--- config.mk ---
export PLATFORM = asap7
export DESIGN_NAME = uart_rx_filtered
export DESIGN_NICKNAME = d
export VERILOG_FILES = /design/src/rtl/uart_rx_filtered.sv
export SDC_FILE = /design/constraint.sdc
export NUM_CORES = 1
export LEC_CHECK = 0
export BUFFER_PORTS_ARGS = -buffer_cell BUFx2_ASAP7_75t_R
export CAP_MARGIN = 5
export CORE_ASPECT_RATIO = 1.5
export CORE_UTILIZATION = 50
export CORNER = WC
export CTS_CLUSTER_DIAMETER = 5
export CTS_CLUSTER_SIZE = 14
export DETAILED_ROUTE_END_ITERATION = 10
export PLACE_DENSITY = 0.73
export SYNTH_ARGS = -nofsm -noshare
export SYNTH_HDL_FRONTEND = slang
export SYNTH_SLANG_ARGS = --single-unit
export TNS_END_PERCENT = 1
--- constraint.sdc ---
# times in ps, capacitances in fF
create_clock -name clk -period 340 [get_ports clk]
set_input_delay 51 -clock clk [delete_from_list [all_inputs] [get_ports clk]]
set_output_delay 51 -clock clk [all_outputs]
set_load 1 [all_outputs]
--- src/rtl/uart_rx_filtered.sv ---
// Glitch-tolerant 8N1 UART receiver: synchronised RX pin, 3-sample majority per bit,
// stop-bit check with framing-error pulse and line-break level.
module uart_rx_filtered #(
  parameter int unsigned CLK_PER_BIT = 16,
  parameter int unsigned SYNC_STAGES = 2
) (
  input  logic       clk,
  input  logic       rst_n,
  input  logic       rx_serial_line,
  output logic       rx_ready,
  output logic [7:0] rx_data,
  output logic       rx_frame_err,
  output logic       rx_break,
  output logic       rx_busy
);

  localparam int unsigned CW = $clog2(CLK_PER_BIT);
  localparam logic [CW-1:0] CNT_HM1  = CW'(CLK_PER_BIT / 2 - 1);
  localparam logic [CW-1:0] CNT_H    = CW'(CLK_PER_BIT / 2);
  localparam logic [CW-1:0] CNT_HP1  = CW'(CLK_PER_BIT / 2 + 1);
  localparam logic [CW-1:0] CNT_LAST = CW'(CLK_PER_BIT - 1);

  typedef enum logic [2:0] {
    IDLE,
    START,
    DATA,
    STOP,
    WAIT_HIGH
  } state_e;

  logic [SYNC_STAGES-1:0] sync_q, sync_d;
  state_e                 state_q, state_d;
  logic [CW-1:0]          cnt_q, cnt_d;
  logic [3:0]             bit_q, bit_d;
  logic [7:0]             shreg_q, shreg_d;
  logic                   samp_a_q, samp_a_d;
  logic                   samp_b_q, samp_b_d;
  logic [7:0]             data_q, data_d;
  logic                   ready_q, ready_d;
  logic                   ferr_q, ferr_d;
  logic                   brk_q, brk_d;
  logic                   busy_q, busy_d;
  logic                   s;
  logic                   maj;

  assign s   = sync_q[SYNC_STAGES-1];
  // Third vote is the live sample, so the bit value resolves on the cnt H+1 cycle.
  assign maj = (samp_a_q & samp_b_q) | (samp_a_q & s) | (samp_b_q & s);

  always_comb begin
    sync_d   = {sync_q[SYNC_STAGES-2:0], rx_serial_line};
    state_d  = state_q;
    cnt_d    = cnt_q;
    bit_d    = bit_q;
    shreg_d  = shreg_q;
    samp_a_d = samp_a_q;
    samp_b_d = samp_b_q;
    data_d   = data_q;
    ready_d  = 1'b0;
    ferr_d   = 1'b0;
    brk_d    = brk_q;

    unique case (state_q)
      IDLE: begin
        // The first low cycle is cnt 0 of the start bit.
        if (!s) begin
          state_d = START;
          cnt_d   = CW'(1);
          bit_d   = '0;
        end
      end

      START, DATA, STOP: begin
        cnt_d = (cnt_q == CNT_LAST) ? '0 : cnt_q + CW'(1);
        if (cnt_q == CNT_HM1) samp_a_d = s;
        if (cnt_q == CNT_H)   samp_b_d = s;

        if (cnt_q == CNT_HP1) begin
          if (state_q == START && maj) begin
            state_d = IDLE;
            cnt_d   = '0;
          end else if (state_q == DATA) begin
            shreg_d = {maj, shreg_q[7:1]};
          end else if (state_q == STOP) begin
            cnt_d = '0;
            if (maj) begin
              data_d  = shreg_q;
              ready_d = 1'b1;
              state_d = IDLE;
            end else begin
              state_d = WAIT_HIGH;
              if (shreg_q != '0) ferr_d = 1'b1;
              else               brk_d  = 1'b1;
            end
          end
        end

        if (cnt_q == CNT_LAST) begin
          bit_d = bit_q + 4'd1;
          if (state_q == START)                     state_d = DATA;
          else if (state_q == DATA && bit_q == 4'd8) state_d = STOP;
        end
      end

      WAIT_HIGH: begin
        if (!s) begin
          cnt_d = '0;
        end else if (cnt_q == CNT_LAST) begin
          cnt_d   = '0;
          brk_d   = 1'b0;
          state_d = IDLE;
        end else begin
          cnt_d = cnt_q + CW'(1);
        end
      end

      default: begin
        state_d = IDLE;
        cnt_d   = '0;
      end
    endcase

    busy_d = (state_d != IDLE);
  end

  always_ff @(posedge clk or negedge rst_n) begin
    if (!rst_n) begin
      sync_q   <= '1;
      state_q  <= IDLE;
      cnt_q    <= '0;
      bit_q    <= '0;
      shreg_q  <= '0;
      samp_a_q <= 1'b1;
      samp_b_q <= 1'b1;
      data_q   <= '0;
      ready_q  <= 1'b0;
      ferr_q   <= 1'b0;
      brk_q    <= 1'b0;
      busy_q   <= 1'b0;
    end else begin
      sync_q   <= sync_d;
      state_q  <= state_d;
      cnt_q    <= cnt_d;
      bit_q    <= bit_d;
      shreg_q  <= shreg_d;
      samp_a_q <= samp_a_d;
      samp_b_q <= samp_b_d;
      data_q   <= data_d;
      ready_q  <= ready_d;
      ferr_q   <= ferr_d;
      brk_q    <= brk_d;
      busy_q   <= busy_d;
    end
  end

  assign rx_ready     = ready_q;
  assign rx_data      = data_q;
  assign rx_frame_err = ferr_q;
  assign rx_break     = brk_q;
  assign rx_busy      = busy_q;

endmodule

==> tab_implementation.tex, run 1 <==
\begin{tabular}{lr}
\hline
Metric & Value \\
\hline
\multicolumn{2}{l}{\textbf{Synth}} \\
\quad Synthesis-stage register bit count & 35 \\
\quad Count leader, synth & DFFASRHQNx1\_ASAP7\_75t\_R \\
\quad Sequential fraction of the synthesis area & between 50\% and 60\% \\
\quad Average size of a mapped cell & about 0.14 µm² \\
\quad Async S/R FF share, synth & 100\% \\
\quad Post-Syn Instances & 183 \\
\quad Synth unique cells & 32 \\
\quad Cell types with the largest area share after synthesis & DFFASRHQNx1\_ASAP7\_75t\_R 50\%, AND2x2\_ASAP7\_75t\_R 8.6\%, AOI21x1\_ASAP7\_75t\_R 8.0\%, INVx1\_ASAP7\_75t\_R 4.7\%, AND3x1\_ASAP7\_75t\_R 3.3\% \\
\quad Library cell occupying the most area in the post-synthesis netlist & DFFASRHQNx1\_ASAP7\_75t\_R \\
\quad Number of synthesis warnings & 1 \\
\quad Leading cell types by count after synthesis & 35 x DFFASRHQNx1\_ASAP7\_75t\_R, 28 x INVx1\_ASAP7\_75t\_R, 26 x AND2x2\_ASAP7\_75t\_R, 18 x AOI21x1\_ASAP7\_75t\_R, 10 x AND3x1\_ASAP7\_75t\_R \\
\quad Area of the mapped netlist & $\sim$26 µm² \\
\quad Yosys top cell area share & 50.4\% \\
\quad Most common flop cell mapped by yosys & DFFASRHQNx1\_ASAP7\_75t\_R \\
\multicolumn{2}{l}{\textbf{Clock network}} \\
\quad Worst-skew pair later-pin latency & 77 ps \\
\quad Clock tree from TritonCTS & built \\
\quad H-Tree Depth & 2 \\
\quad \# Post-CTS Setup Buffers & 0 \\
\quad Clock transition at the registers of the reported paths & 48 ps \\
\quad CTS root buffer & BUFx2\_ASAP7\_75t\_R \\
\quad CTS buffer count & 5 \\
\quad Total clock sinks & 35 \\
\quad Maximum number of buffers from clock root to sink & 2 \\
\multicolumn{2}{l}{\textbf{Route}} \\
\quad Number of search-and-repair iterations in the first detailed-routing pass & 4 \\
\quad Number of remaining DRC errors & 0 \\
\quad Via Count & between 1500 and 2000 \\
\quad Per-cell routed wire length & roughly 1.3 µm \\
\quad Remaining antenna violation count after routing & 0 \\
\quad Per-cell via count in the routed design & 5.49 \\
\quad Final routed wirelength across all metal layers & 456 µm \\
\quad Number of design-rule violations left by the first detailed-router iteration & 19 \\
\multicolumn{2}{l}{\textbf{Final layout}} \\
\quad Fraction of layout instances using a drive strength above 1 & 40.4\% \\
\quad Net count reported at finish & 278 \\
\quad Reg area & 13.3 µm² \\
\quad Area occupied by multi-input gates & approximately 11 µm² \\
\quad Area growth from synthesis to layout & 31.6\% \\
\quad Total of fill cells in the finished design & 287 \\
\quad Diode count & 0 \\
\quad Share of the core filled with cells in the final layout & 68.1\% \\
\multicolumn{2}{l}{\textbf{Setup path}} \\
\quad Total buffers and inverters traversed by the critical path & 0 \\
\quad Worst path max stage delay & between 100 and 150 ps \\
\quad Worst Path Required & 414 ps \\
\quad Cell family with most CP delay & compound AO/OA/AOI/OAI gates \\
\quad Worst setup path class & flop to flop \\
\quad Launching element type of the critical path & flop \\
\quad Data arrival time of the critical path & between 400 and 500 ps \\
\quad Cell with the biggest individual delay on the critical path & DFFASRHQNx1\_ASAP7\_75t\_R \\
\quad Flop2flop setup slack & -43 ps \\
\quad Endpoint class of the critical path & flop \\
\quad Most repeated library cell on the critical path & OA211x2\_ASAP7\_75t\_R \\
\quad Crit-path max FO & 3 \\
\quad Cells along the critical path & OA211x2, OR4x1, OA21x2, OA211x2, AO221x1 \\
\multicolumn{2}{l}{\textbf{Floorplanning}} \\
\quad Chip Height & 10.9 µm \\
\quad Placeable core region & 50.9 µm² \\
\quad Die footprint & $\sim$86 µm² \\
\quad Overall die width & 7.93 µm \\
\quad Floorplan row count & 32 \\
\quad Initial cell density of the core & 51.8\% \\
\quad Number of I/O pins & 15 \\
\multicolumn{2}{l}{\textbf{Pwr}} \\
\quad Largest voltage drop on the vdd net & 5690 µV \\
\quad Power density over the cells & between 10000 and 15000 nW/µm² \\
\quad Total leakage power & 381 nW \\
\multicolumn{2}{l}{\textbf{STA}} \\
\quad Setup repair after global routing missed its margin & yes \\
\quad Maximum clock skew at final layout & 8.15 ps \\
\quad Final clock period utilization by the worst path & 113\% \\
\quad Peak Freq & 2610 MHz \\
\quad Setup slack after layout & -43.2 ps \\
\quad Number of hold-slack violations in the final timing report & 0 \\
\quad Number of slew-limit violations in the final report & 0 \\
\quad Max-slew headroom at the worst pin & 68.5\% \\
\quad Number of endpoints failing setup at the final stage & 28 \\
\quad Slew at the pin closest to its max-slew limit & about 100 ps \\
\quad Clock period minus final worst setup slack & 383 ps \\
\multicolumn{2}{l}{\textbf{Global routing}} \\
\quad Pin count of the biggest net entering global routing & 23 \\
\quad First-pass GRT wire length & 775 µm \\
\quad Vias in the first global route & 1833 \\
\quad Combined global-route utilization of all metal layers & 7.08\% \\
\quad Total grt overflow & 0 \\
\multicolumn{2}{l}{\textbf{Outcome}} \\
\quad Failing checks & setup timing \\
\quad Outcome & finished, violations left \\
\multicolumn{2}{l}{\textbf{Placed design}} \\
\quad Worst-case setup slack after placement & -42.0 ps \\
\quad Number of port buffers & 14 \\
\quad DP Wirelength & 371 µm \\
\quad Routability cong. & 0.504 \\
\multicolumn{2}{l}{\textbf{Min path}} \\
\quad Path class of the lowest-slack min-delay path & primary input to asynchronous set/reset pin \\
\multicolumn{2}{l}{\textbf{Run}} \\
\quad Reported max-cap violation count & 0 \\
\hline
\end{tabular}
## layout by cell type, fill, tap and decap left out, types with 5 or more instances in the layout
| cell | synthesis | routed |
|---|---|---|
| BUFx2_ASAP7_75t_R | 5 | 50 |
| DFFASRHQNx1_ASAP7_75t_R | 35 | 35 |
| TIEHIx1_ASAP7_75t_R | 1 | 35 |
| INVx1_ASAP7_75t_R | 28 | 27 |
| AND2x2_ASAP7_75t_R | 26 | 24 |
| AOI21x1_ASAP7_75t_R | 18 | 18 |
| BUFx3_ASAP7_75t_R | 2 | 12 |
| AND3x1_ASAP7_75t_R | 10 | 9 |
| AO21x1_ASAP7_75t_R | 9 | 9 |
| NOR2x1_ASAP7_75t_R | 7 | 7 |
| OR3x1_ASAP7_75t_R | 5 | 5 |
| OR2x2_ASAP7_75t_R | 5 | 5 |
## per-stage QoR
step	cells	TNS (ps)	hold slack (ps)	total power [mW]	instance area, µm²
global placement	327	-657	57.9	0.330	33.2
floorplan	217	-574	8.16	0.275	27.8
finish	339	-620	7.09	0.396	34.7
detailed placement	327	-770	58.1	0.333	33.2
global route	339	-928	3.92	0.412	34.7
CTS	339	-736	5.54	0.394	34.5
## kinds of logic (layout without fill, tap and decap cells)
| logic type | after synthesis | after routing | share of synthesized area (%) |
|---|---|---|---|
| AO/OA/AOI/OAI | 41 | 41 | 17.7 |
| adder cells (fa/ha/maj) | 1 | 1 | 0.498 |
| buffers and inverters | 37 | 95 | 7.48 |
| flip-flops | 35 | 35 | 50.4 |
| other | 1 | 35 | 0.166 |
| AND/OR/NAND/NOR | 68 | 68 | 23.8 |
## area by class of cell
type                    count  area share, %
flip-flops and latches     35           38.3
tie cells                  35           4.42
inverters                  29           3.74
clock buffers               7           2.15
well taps                  64           5.38
multi-input cells         110           32.7
repair buffers             59           13.3
## sequential cells by signal (all words and copies together) (netlist names)
name,count
cnt_q,4
rx_data,8
sync_q,2
rx_busy,1
rx_ready,1
shreg_q,8
rx_break,1
samp_a_q,1
state_q,3
samp_b_q,1
bit_q,4
rx_frame_err,1
## final timing paths
path                                start          to  cells after the start
max                              samp_b_q    cnt_q[1]                      5
min                                 rst_n   sync_q[0]                      3
max reg2reg                      samp_b_q    cnt_q[1]                      5
min reg2reg                     sync_q[0]   sync_q[1]                      1
max in group asynchronous           rst_n  shreg_q[1]                      4
min in group clk           rx_serial_line   sync_q[0]                      3
## where the power goes
part	switching (mW)	leakage [nW]	internal, mW	total (mW)
Clock	0.0300	12.3	0.0291	0.0592
Combinational	0.0918	298	0.109	0.201
Sequential	0.0200	70.8	0.115	0.135
Total	0.142	381	0.253	0.396
## metal layers
metal / GRT usage, % / up-vias / wire length (µm)
M7: 0 / - / 0
M6: 0 / 0 / 0
M5: 2.05 / 0 / 10
M4: 2.16 / 10 / 26
M3: 16.6 / 58 / 271
M2: 13.1 / 1042 / 147
M1: - / 752 / -
## worst min-delay path: cells and delay by family
family   cells  cell delay [ps]
buf+inv      3               79
## what timing repair did
action | 4_1_cts | 5_1_grt
hold buffers | 5 | 0
endpoints found under the setup margin | 32 | 32
pin swaps | 14 | 5
cloned | 0 | 0
gates resized for setup | 7 | 4
endpoints found under the hold margin | 14 | 0
No activity file was read; power rests on OpenSTA's default activity.
==> inputs of run 2 (changes only) <==
--- a/config.mk
+++ b/config.mk
@@ -13,7 +13,7 @@
 export CTS_CLUSTER_DIAMETER = 5
 export CTS_CLUSTER_SIZE = 14
 export DETAILED_ROUTE_END_ITERATION = 10
-export PLACE_DENSITY = 0.73
+export PLACE_DENSITY = 0.7
 export SYNTH_ARGS = -nofsm -noshare
 export SYNTH_HDL_FRONTEND = slang
 export SYNTH_SLANG_ARGS = --single-unit
==> constraint.sdc (replaced) <==
# times in ps, capacitances in fF
create_clock -name clk -period 470 [get_ports clk]
set_input_delay 70.5 -clock clk [delete_from_list [all_inputs] [get_ports clk]]
set_output_delay 70.5 -clock clk [all_outputs]
set_load 1 [all_outputs]
==> run 2 against run 1 <==
Against the previous run:
- critical path depth unchanged
- maximum frequency decreased by 8.0%
- the run now ends clean
- critical path type unchanged
- setup slack better by 97 ps
- clock power fell by 28%
==> tab_implementation.tex, run 2 (synthesis results as in run 1) <==
\begin{tabular}{lr}
\hline
Metric & Value \\
\hline
\multicolumn{2}{l}{\textbf{Outcome}} \\
\quad Outcome & finished clean \\
\multicolumn{2}{l}{\textbf{Pwr}} \\
\quad Final total power & 259 µW (-34\%) \\
\quad Switching power of the nets & 95.2 µW (-33\%) \\
\quad Part of the total power dissipated in sequential elements & 40.1\% (+5.9 points) \\
\quad Power density over the cells & 8250 nW/µm² (-28\%) \\
\quad Clock power share & 16.4\% (+1.4 points) \\
\quad Combinational share of power & 43.5\% (-7.4 points) \\
\quad Largest voltage drop on the vdd net & 4150 µV (-27\%) \\
\quad Int Power & 164 µW (-35\%) \\
\quad Net switching share of the total power & 36.7\% (+0.89 points) \\
\quad Total leakage power & 311 nW (-18\%) \\
\multicolumn{2}{l}{\textbf{Setup path}} \\
\quad Worst reg2reg path endpoint & rx\_data[0] \\
\quad Cell with the biggest individual delay on the critical path & DFFASRHQNx1\_ASAP7\_75t\_R \\
\quad Launch point of the worst reg-to-reg path & cnt\_q[2] \\
\quad Worst path max stage delay & 120 ps (+5 ps) \\
\quad Cells along the critical path & NAND2x1, OR3x1, OR5x1, AND2x2, AOI21x1 \\
\quad Flop2flop setup slack & 54 ps (+97 ps) \\
\quad Data arrival time of the critical path & 461 ps (+3 ps) \\
\quad Crit-path max FO & 9 (+6) \\
\quad Crit. path cell count & 5 (unchanged) \\
\quad Launching element type of the critical path & flop \\
\quad Cell family with most CP delay & simple AND/OR/NAND/NOR gates \\
\quad Total buffers and inverters traversed by the critical path & 0 (unchanged) \\
\quad Worst Path Required & 514 ps (+100 ps) \\
\quad Endpoint class of the critical path & flop \\
\quad Worst setup path class & flop to flop \\
\quad Reg2Reg Depth & 5 (unchanged) \\
\multicolumn{2}{l}{\textbf{Floorplanning}} \\
\quad Initial cell density of the core & 51.8\% (unchanged) \\
\quad Number of I/O pins & 15 (unchanged) \\
\quad Chip Height & 10.9 µm (unchanged) \\
\quad Placeable core region & 50.9 µm² (unchanged) \\
\quad Die footprint & 86.3 µm² (unchanged) \\
\quad Floorplan row count & 32 (unchanged) \\
\quad Overall die width & 7.93 µm (unchanged) \\
\multicolumn{2}{l}{\textbf{Clock network}} \\
\quad Worst-skew pair later-pin latency & 76 ps (about the same) \\
\quad Total clock sinks & 35 (unchanged) \\
\quad H-Tree Depth & 2 (unchanged) \\
\quad Maximum number of buffers from clock root to sink & 2 (unchanged) \\
\quad Clock transition at the registers of the reported paths & 50 ps (about the same) \\
\quad CTS buffer count & 5 (unchanged) \\
\quad Clock tree from TritonCTS & built \\
\quad \# Post-CTS Setup Buffers & 0 (unchanged) \\
\quad Post-CTS Resized & 0 (-7) \\
\quad CTS root buffer & BUFx2\_ASAP7\_75t\_R \\
\quad \# hold bufs at CTS & 1 (-4) \\
\multicolumn{2}{l}{\textbf{STA}} \\
\quad Maximum clock skew at final layout & 7.52 ps (-0.624 ps) \\
\quad Number of slew-limit violations in the final report & 0 (unchanged) \\
\quad Max-slew headroom at the worst pin & 51.4\% (-17 points) \\
\quad Number of endpoints failing setup at the final stage & 0 (-100\%) \\
\quad Aggregate negative setup slack & 0 ps (+620 ps) \\
\quad Clock period minus final worst setup slack & 416 ps (+33.1 ps) \\
\quad Final clock period utilization by the worst path & 88.6\% (-24 points) \\
\quad Setup repair after global routing missed its margin & no \\
\quad Slew at the pin closest to its max-slew limit & 156 ps (+54.7 ps) \\
\quad Number of hold-slack violations in the final timing report & 0 (unchanged) \\
\quad Peak Freq & 2400 MHz (-8.0\%) \\
\multicolumn{2}{l}{\textbf{Route}} \\
\quad Per-cell via count in the routed design & 5.59 (+1.7\%) \\
\quad Number of design-rule violations left by the first detailed-router iteration & 38 (+19) \\
\quad Remaining antenna violation count after routing & 0 (unchanged) \\
\quad Number of search-and-repair iterations in the first detailed-routing pass & 3 (-1) \\
\quad Final routed wirelength across all metal layers & 436 µm (-4.4\%) \\
\quad Via Count & 1693 (-9.1\%) \\
\quad Per-cell routed wire length & 1.44 µm (+7.0\%) \\
\quad Number of remaining DRC errors & 0 (unchanged) \\
\multicolumn{2}{l}{\textbf{Min path}} \\
\quad Path class of the lowest-slack min-delay path & primary input to asynchronous set/reset pin \\
\multicolumn{2}{l}{\textbf{Placed design}} \\
\quad Routability cong. & 0.527 (+4.7\%) \\
\quad Inst Count DP & 295 (-9.8\%) \\
\quad DP Wirelength & 333 µm (-10\%) \\
\quad Number of port buffers & 14 (unchanged) \\
\multicolumn{2}{l}{\textbf{Run}} \\
\quad Reported max-cap violation count & 0 (unchanged) \\
\multicolumn{2}{l}{\textbf{Final layout}} \\
\quad Net count reported at finish & 242 (-13\%) \\
\quad Share of the core filled with cells in the final layout & 61.8\% (-6.4 points) \\
\quad Diode count & 0 (unchanged) \\
\quad Area growth from synthesis to layout & 19.3\% \\
\quad Non-filler cells in the finished layout & 303 (-11\%) \\
\quad Fraction of layout instances using a drive strength above 1 & 29.7\% (-11 points) \\
\quad Commonest cells after routing, fill and taps aside & 35 x DFFASRHQNx1\_ASAP7\_75t\_R, 35 x TIEHIx1\_ASAP7\_75t\_R, 28 x INVx1\_ASAP7\_75t\_R, 28 x BUFx2\_ASAP7\_75t\_R, 26 x AND2x2\_ASAP7\_75t\_R \\
\multicolumn{2}{l}{\textbf{Global routing}} \\
\quad Vias in the first global route & 1680 (-8.3\%) \\
\quad Total grt overflow & 0 (unchanged) \\
\quad Combined global-route utilization of all metal layers & 6.83\% (-0.24 points) \\
\quad Pin count of the biggest net entering global routing & 22 (-4.3\%) \\
\quad First-pass GRT wire length & 747 µm (-3.6\%) \\
\hline
\end{tabular}
-- run 2: cell count changes in the layout (fill, tap and decap cells not counted), moves of 2 or more --
cell / previous run / this run
AND2x2_ASAP7_75t_R: 24 / 26
AND2x4_ASAP7_75t_R: 2 / 0
BUFx2_ASAP7_75t_R: 50 / 28
BUFx3_ASAP7_75t_R: 12 / 0
BUFx6f_ASAP7_75t_R: 2 / 0
-- run 2: worst max path at each step --
| stage | start | end | slack, ps |
|---|---|---|---|
| after floorplan | cnt_q[1] | rx_data[3] | 82 |
| final | cnt_q[2] | rx_data[0] | 54 |
| after global routing | cnt_q[2] | rx_data[4] | 36 |
| after CTS | cnt_q[2] | rx_data[0] | 52 |
| after detailed placement | cnt_q[2] | rx_data[0] | 60 |
| after global placement | cnt_q[0] | rx_data[1] | 64 |
-- run 2: final cells by class --
cell class | count | area (µm²)
flip-flops and latches | 35 | 13.3
tie cells | 35 | 1.53
fillers | 316 | 19.4
clock buffers | 7 | 0.744
multi-input cells | 110 | 11.1
inverters | 29 | 1.28
well taps | 64 | 1.87
repair buffers | 23 | 1.68
-- run 2: routing by layer --
metal	wire (µm)	vias up	part of all wire, %	global-route usage (%)
M1	-	681	-	-
M2	141	947	32	12.7
M3	259	56	59	16.0
M4	26	9	6.0	2.01
M5	8	0	1.8	1.96
M6	0	0	0	0
M7	0	-	0	0
-- run 2: worst register-to-register path: stages (launching register included) --
cell	delay (ps)
DFFASRHQNx1_ASAP7_75t_R	120
NAND2x1_ASAP7_75t_R	35
OR3x1_ASAP7_75t_R	49
OR5x1_ASAP7_75t_R	110
AND2x2_ASAP7_75t_R	52
AOI21x1_ASAP7_75t_R	19
-- run 2: power groups by stage --
stage	clock network, mW	logic (mW)	registers, mW
4_1_cts	0.0434	0.113	0.104
2_1_floorplan	0	0.0972	0.102
6_report	0.0426	0.113	0.104
5_1_grt	0.0455	0.119	0.106
3_3_place_gp	0	0.112	0.106
3_5_place_dp	0	0.113	0.106
-- run 2: metrics by stage --
stage                     worst slack, ps  hold WS, ps  area [µm²]
after floorplan                      81.6         27.7        27.8
after global placement               64.0         68.1        30.6
after detailed placement             59.8         69.7        30.6
after CTS                            51.9         7.83        31.4
after global routing                 36.3         4.72        31.4
final                                53.7         5.59        31.4
==> inputs of run 3 (changes only) <==
==> config.mk (replaced) <==
export PLATFORM = asap7
export DESIGN_NAME = uart_rx_filtered
export DESIGN_NICKNAME = d
export VERILOG_FILES = /design/src/rtl/uart_rx_filtered.sv
export SDC_FILE = /design/constraint.sdc
export NUM_CORES = 1
export LEC_CHECK = 0
export CAP_MARGIN = 5
export CORE_ASPECT_RATIO = 1.5
export CORE_UTILIZATION = 50
export CORNER = WC
export CTS_CLUSTER_DIAMETER = 15
export CTS_CLUSTER_SIZE = 14
export DETAILED_ROUTE_END_ITERATION = 10
export DONT_BUFFER_PORTS = 1
export PLACE_DENSITY = 0.68
export SYNTH_ARGS = -nofsm -noshare
export SYNTH_HDL_FRONTEND = slang
export SYNTH_SLANG_ARGS = --single-unit
export TNS_END_PERCENT = 1
==> constraint.sdc (replaced) <==
# times in ps, capacitances in fF
create_clock -name clk -period 420 [get_ports clk]
set_input_delay 63 -clock clk [delete_from_list [all_inputs] [get_ports clk]]
set_output_delay 63 -clock clk [all_outputs]
set_load 1 [all_outputs]
==> run 3 against run 2 <==
Against the previous run:
- die area is the same
- critical endpoint is now cnt_q[1]
- setup slack lost 33 ps
- sequential cell count did not move
- power rose by 12%
- critical path depth rose by 1
- first-iteration DRC count decreased by 21%
- worst hold slack improved by 14 ps
- final cell count down 2.3%
- global-route usage grew 0.59 points
==> tab_implementation.tex, run 3 (synthesis results as in run 1) <==
\begin{tabular}{lr}
\hline
Metric & Value \\
\hline
\multicolumn{2}{l}{\textbf{Pwr}} \\
\quad Total leakage power & 293 nW (-5.6\%) \\
\quad Part of the total power dissipated in sequential elements & 39.0\% (-1.1 points) \\
\quad Int Power & 180 µW (+10\%) \\
\quad Power density over the cells & 9350 nW/µm² (+13\%) \\
\quad Clock power share & 17.3\% (+0.9 points) \\
\quad Net switching share of the total power & 37.7\% (+0.91 points) \\
\quad Largest voltage drop on the vdd net & 5090 µV (+23\%) \\
\quad Switching power of the nets & 109 µW (+14\%) \\
\quad Combinational share of power & 43.8\% (+0.3 points) \\
\quad Final total power & 289 µW (+12\%) \\
\multicolumn{2}{l}{\textbf{STA}} \\
\quad Clock period minus final worst setup slack & 399 ps (-17.0 ps) \\
\quad Slew at the pin closest to its max-slew limit & 253 ps (+97.2 ps) \\
\quad Aggregate negative setup slack & 0 ps (unchanged) \\
\quad Number of endpoints failing setup at the final stage & 0 (unchanged) \\
\quad Setup repair after global routing missed its margin & no \\
\quad Number of hold-slack violations in the final timing report & 0 (unchanged) \\
\quad Number of slew-limit violations in the final report & 0 (unchanged) \\
\quad Max-slew headroom at the worst pin & 21.0\% (-30 points) \\
\quad Maximum clock skew at final layout & 6.94 ps (-0.581 ps) \\
\quad Peak Freq & 2500 MHz (+4.3\%) \\
\quad Final clock period utilization by the worst path & 95.1\% (+6.5 points) \\
\multicolumn{2}{l}{\textbf{Route}} \\
\quad Number of search-and-repair iterations in the first detailed-routing pass & 2 (-1) \\
\quad M2 wire length & 143 µm (+1.4\%) \\
\quad Remaining antenna violation count after routing & 0 (unchanged) \\
\quad Final routed wirelength across all metal layers & 474 µm (+8.7\%) \\
\quad Number of remaining DRC errors & 0 (unchanged) \\
\quad Per-cell routed wire length & 1.60 µm (+11\%) \\
\quad Number of design-rule violations left by the first detailed-router iteration & 30 (-21\%) \\
\quad M3 layer wire length in the routed design & 293 µm (+13\%) \\
\quad Via Count & 1743 (+3.0\%) \\
\quad Per-cell via count in the routed design & 5.89 (+5.4\%) \\
\quad M4 wirelength from detailed routing & 20 µm (-23\%) \\
\multicolumn{2}{l}{\textbf{Setup path}} \\
\quad Destination of the critical timing path & cnt\_q[1] \\
\quad Launch point of the critical path & state\_q[1] \\
\quad Worst Path Required & 470 ps (-44 ps) \\
\quad Worst setup path class & flop to flop \\
\quad Reg2Reg Depth & 6 (+1) \\
\quad Flop2flop setup slack & 21 ps (-33 ps) \\
\quad Launching element type of the critical path & flop \\
\quad Launch point of the worst reg-to-reg path & state\_q[1] \\
\quad Data arrival time of the critical path & 450 ps (-11 ps) \\
\quad Crit-path max FO & 10 (+1) \\
\quad Endpoint class of the critical path & flop \\
\quad Worst reg2reg path endpoint & cnt\_q[1] \\
\multicolumn{2}{l}{\textbf{Global routing}} \\
\quad Gr busiest metal & M3 \\
\quad First-pass GRT wire length & 806 µm (+7.9\%) \\
\quad M4 usage in global routing & 1.81\% (-0.20 points) \\
\quad Pin count of the biggest net entering global routing & 36 (+64\%) \\
\quad Total grt overflow & 0 (unchanged) \\
\quad Vias in the first global route & 1778 (+5.8\%) \\
\quad Combined global-route utilization of all metal layers & 7.43\% (+0.59 points) \\
\quad M2 GRT Util & 12.8\% (+0.053 points) \\
\quad Global routing usage on M3 & 18.1\% (+2.1 points) \\
\multicolumn{2}{l}{\textbf{Clock network}} \\
\quad CTS root buffer & BUFx2\_ASAP7\_75t\_R \\
\quad Clock tree from TritonCTS & built \\
\quad Worst-skew pair later-pin latency & 76 ps (about the same) \\
\quad Total clock sinks & 35 (unchanged) \\
\quad Maximum number of buffers from clock root to sink & 2 (unchanged) \\
\quad H-Tree Depth & 2 (unchanged) \\
\quad Clock transition at the registers of the reported paths & 52 ps (+2 ps) \\
\quad CTS buffer count & 5 (unchanged) \\
\quad \# Post-CTS Setup Buffers & 0 (unchanged) \\
\multicolumn{2}{l}{\textbf{Placed design}} \\
\quad Number of port buffers & 0 (-14) \\
\quad DP Wirelength & 372 µm (+12\%) \\
\quad Routability cong. & 0.494 (-6.3\%) \\
\multicolumn{2}{l}{\textbf{Floorplanning}} \\
\quad Floorplan row count & 32 (unchanged) \\
\quad Die footprint & 86.3 µm² (unchanged) \\
\quad Chip Height & 10.9 µm (unchanged) \\
\quad Placeable core region & 50.9 µm² (unchanged) \\
\quad Number of I/O pins & 15 (unchanged) \\
\quad Initial cell density of the core & 51.8\% (unchanged) \\
\quad Overall die width & 7.93 µm (unchanged) \\
\multicolumn{2}{l}{\textbf{Final layout}} \\
\quad Diode count & 0 (unchanged) \\
\quad Net count reported at finish & 234 (-3.3\%) \\
\quad Commonest cells after routing, fill and taps aside & 35 x DFFASRHQNx1\_ASAP7\_75t\_R, 35 x TIEHIx1\_ASAP7\_75t\_R, 28 x INVx1\_ASAP7\_75t\_R, 26 x AND2x2\_ASAP7\_75t\_R \\
\quad Total of fill cells in the finished design & 279 (-12\%) \\
\quad Area growth from synthesis to layout & 17.5\% \\
\quad Fraction of layout instances using a drive strength above 1 & 27.6\% (-2.1 points) \\
\multicolumn{2}{l}{\textbf{Run}} \\
\quad Reported max-cap violation count & 0 (unchanged) \\
\multicolumn{2}{l}{\textbf{Outcome}} \\
\quad Outcome & finished clean \\
\multicolumn{2}{l}{\textbf{Min path}} \\
\quad Path class of the lowest-slack min-delay path & primary input to asynchronous set/reset pin \\
\hline
\end{tabular}
run 3: cell type report:
cell class / instances / area (µm²) / area share (%)
Sequential cell: 35 / 13.3 / 42.9
Multi-Input combinational cell: 110 / 11.1 / 35.7
Tap cell: 64 / 1.87 / 6.03
Tie cell: 35 / 1.53 / 4.95
Inverter: 29 / 1.28 / 4.15
Timing Repair Buffer: 15 / 1.12 / 3.63
Clock buffer: 7 / 0.744 / 2.40
Clock inverter: 1 / 0.0729 / 0.236
run 3: worst min-delay path by stage:
stage	end	slack, ps	depth (start not counted)
finish	rx_frame_err	20	1
global route	rx_frame_err	23	1
CTS	sync_q[0]	2	2
detailed placement	sync_q[0]	25	0
global placement	sync_q[0]	24	0
floorplan	samp_a_q	20	0
run 3: per-layer routing:
metal / share of wire, % / vias to the layer above
M1: - / 666
M5: 3.6 / 0
M3: 62 / 59
M7: 0 / -
M4: 4.2 / 16
M2: 30 / 1002
M6: 0 / 0
run 3: timing repair:
action,in CTS,in global routing
gates resized for setup,0,0
endpoints found under the hold margin,36,1
hold buffers,3,1
run 3: power groups by stage:
stage	registers (mW)	clock network, mW	logic (mW)
2_1_floorplan	0.114	0	0.109
3_3_place_gp	0.115	0	0.122
3_5_place_dp	0.115	0	0.124
4_1_cts	0.113	0.0508	0.127
5_1_grt	0.115	0.0531	0.134
6_report	0.113	0.0500	0.127
run 3: metrics by stage:
step | cell area (µm²) | hold slack (ps) | instances | utilization, % | worst slack (ps)
after detailed placement | 29.8 | 25.0 | 284 | 58.7 | 28.2
after global placement | 29.8 | 23.7 | 284 | 58.7 | 32.2
after CTS | 30.9 | 1.72 | 295 | 60.7 | 21.4
after floorplan | 27.8 | 20.2 | 217 | - | 31.6
after global routing | 30.9 | 23.1 | 296 | 60.8 | 5.52
final | 30.9 | 19.8 | 296 | 60.8 | 20.7
run 3: worst max-delay path, stage by stage, from the launching register on:
cell and delay, ps:
DFFASRHQNx1_ASAP7_75t_R 109, BUFx3_ASAP7_75t_R 51, NAND2x1_ASAP7_75t_R 35, AND2x2_ASAP7_75t_R 63
OA21x2_ASAP7_75t_R 47, OR2x2_ASAP7_75t_R 32, AO221x1_ASAP7_75t_R 35
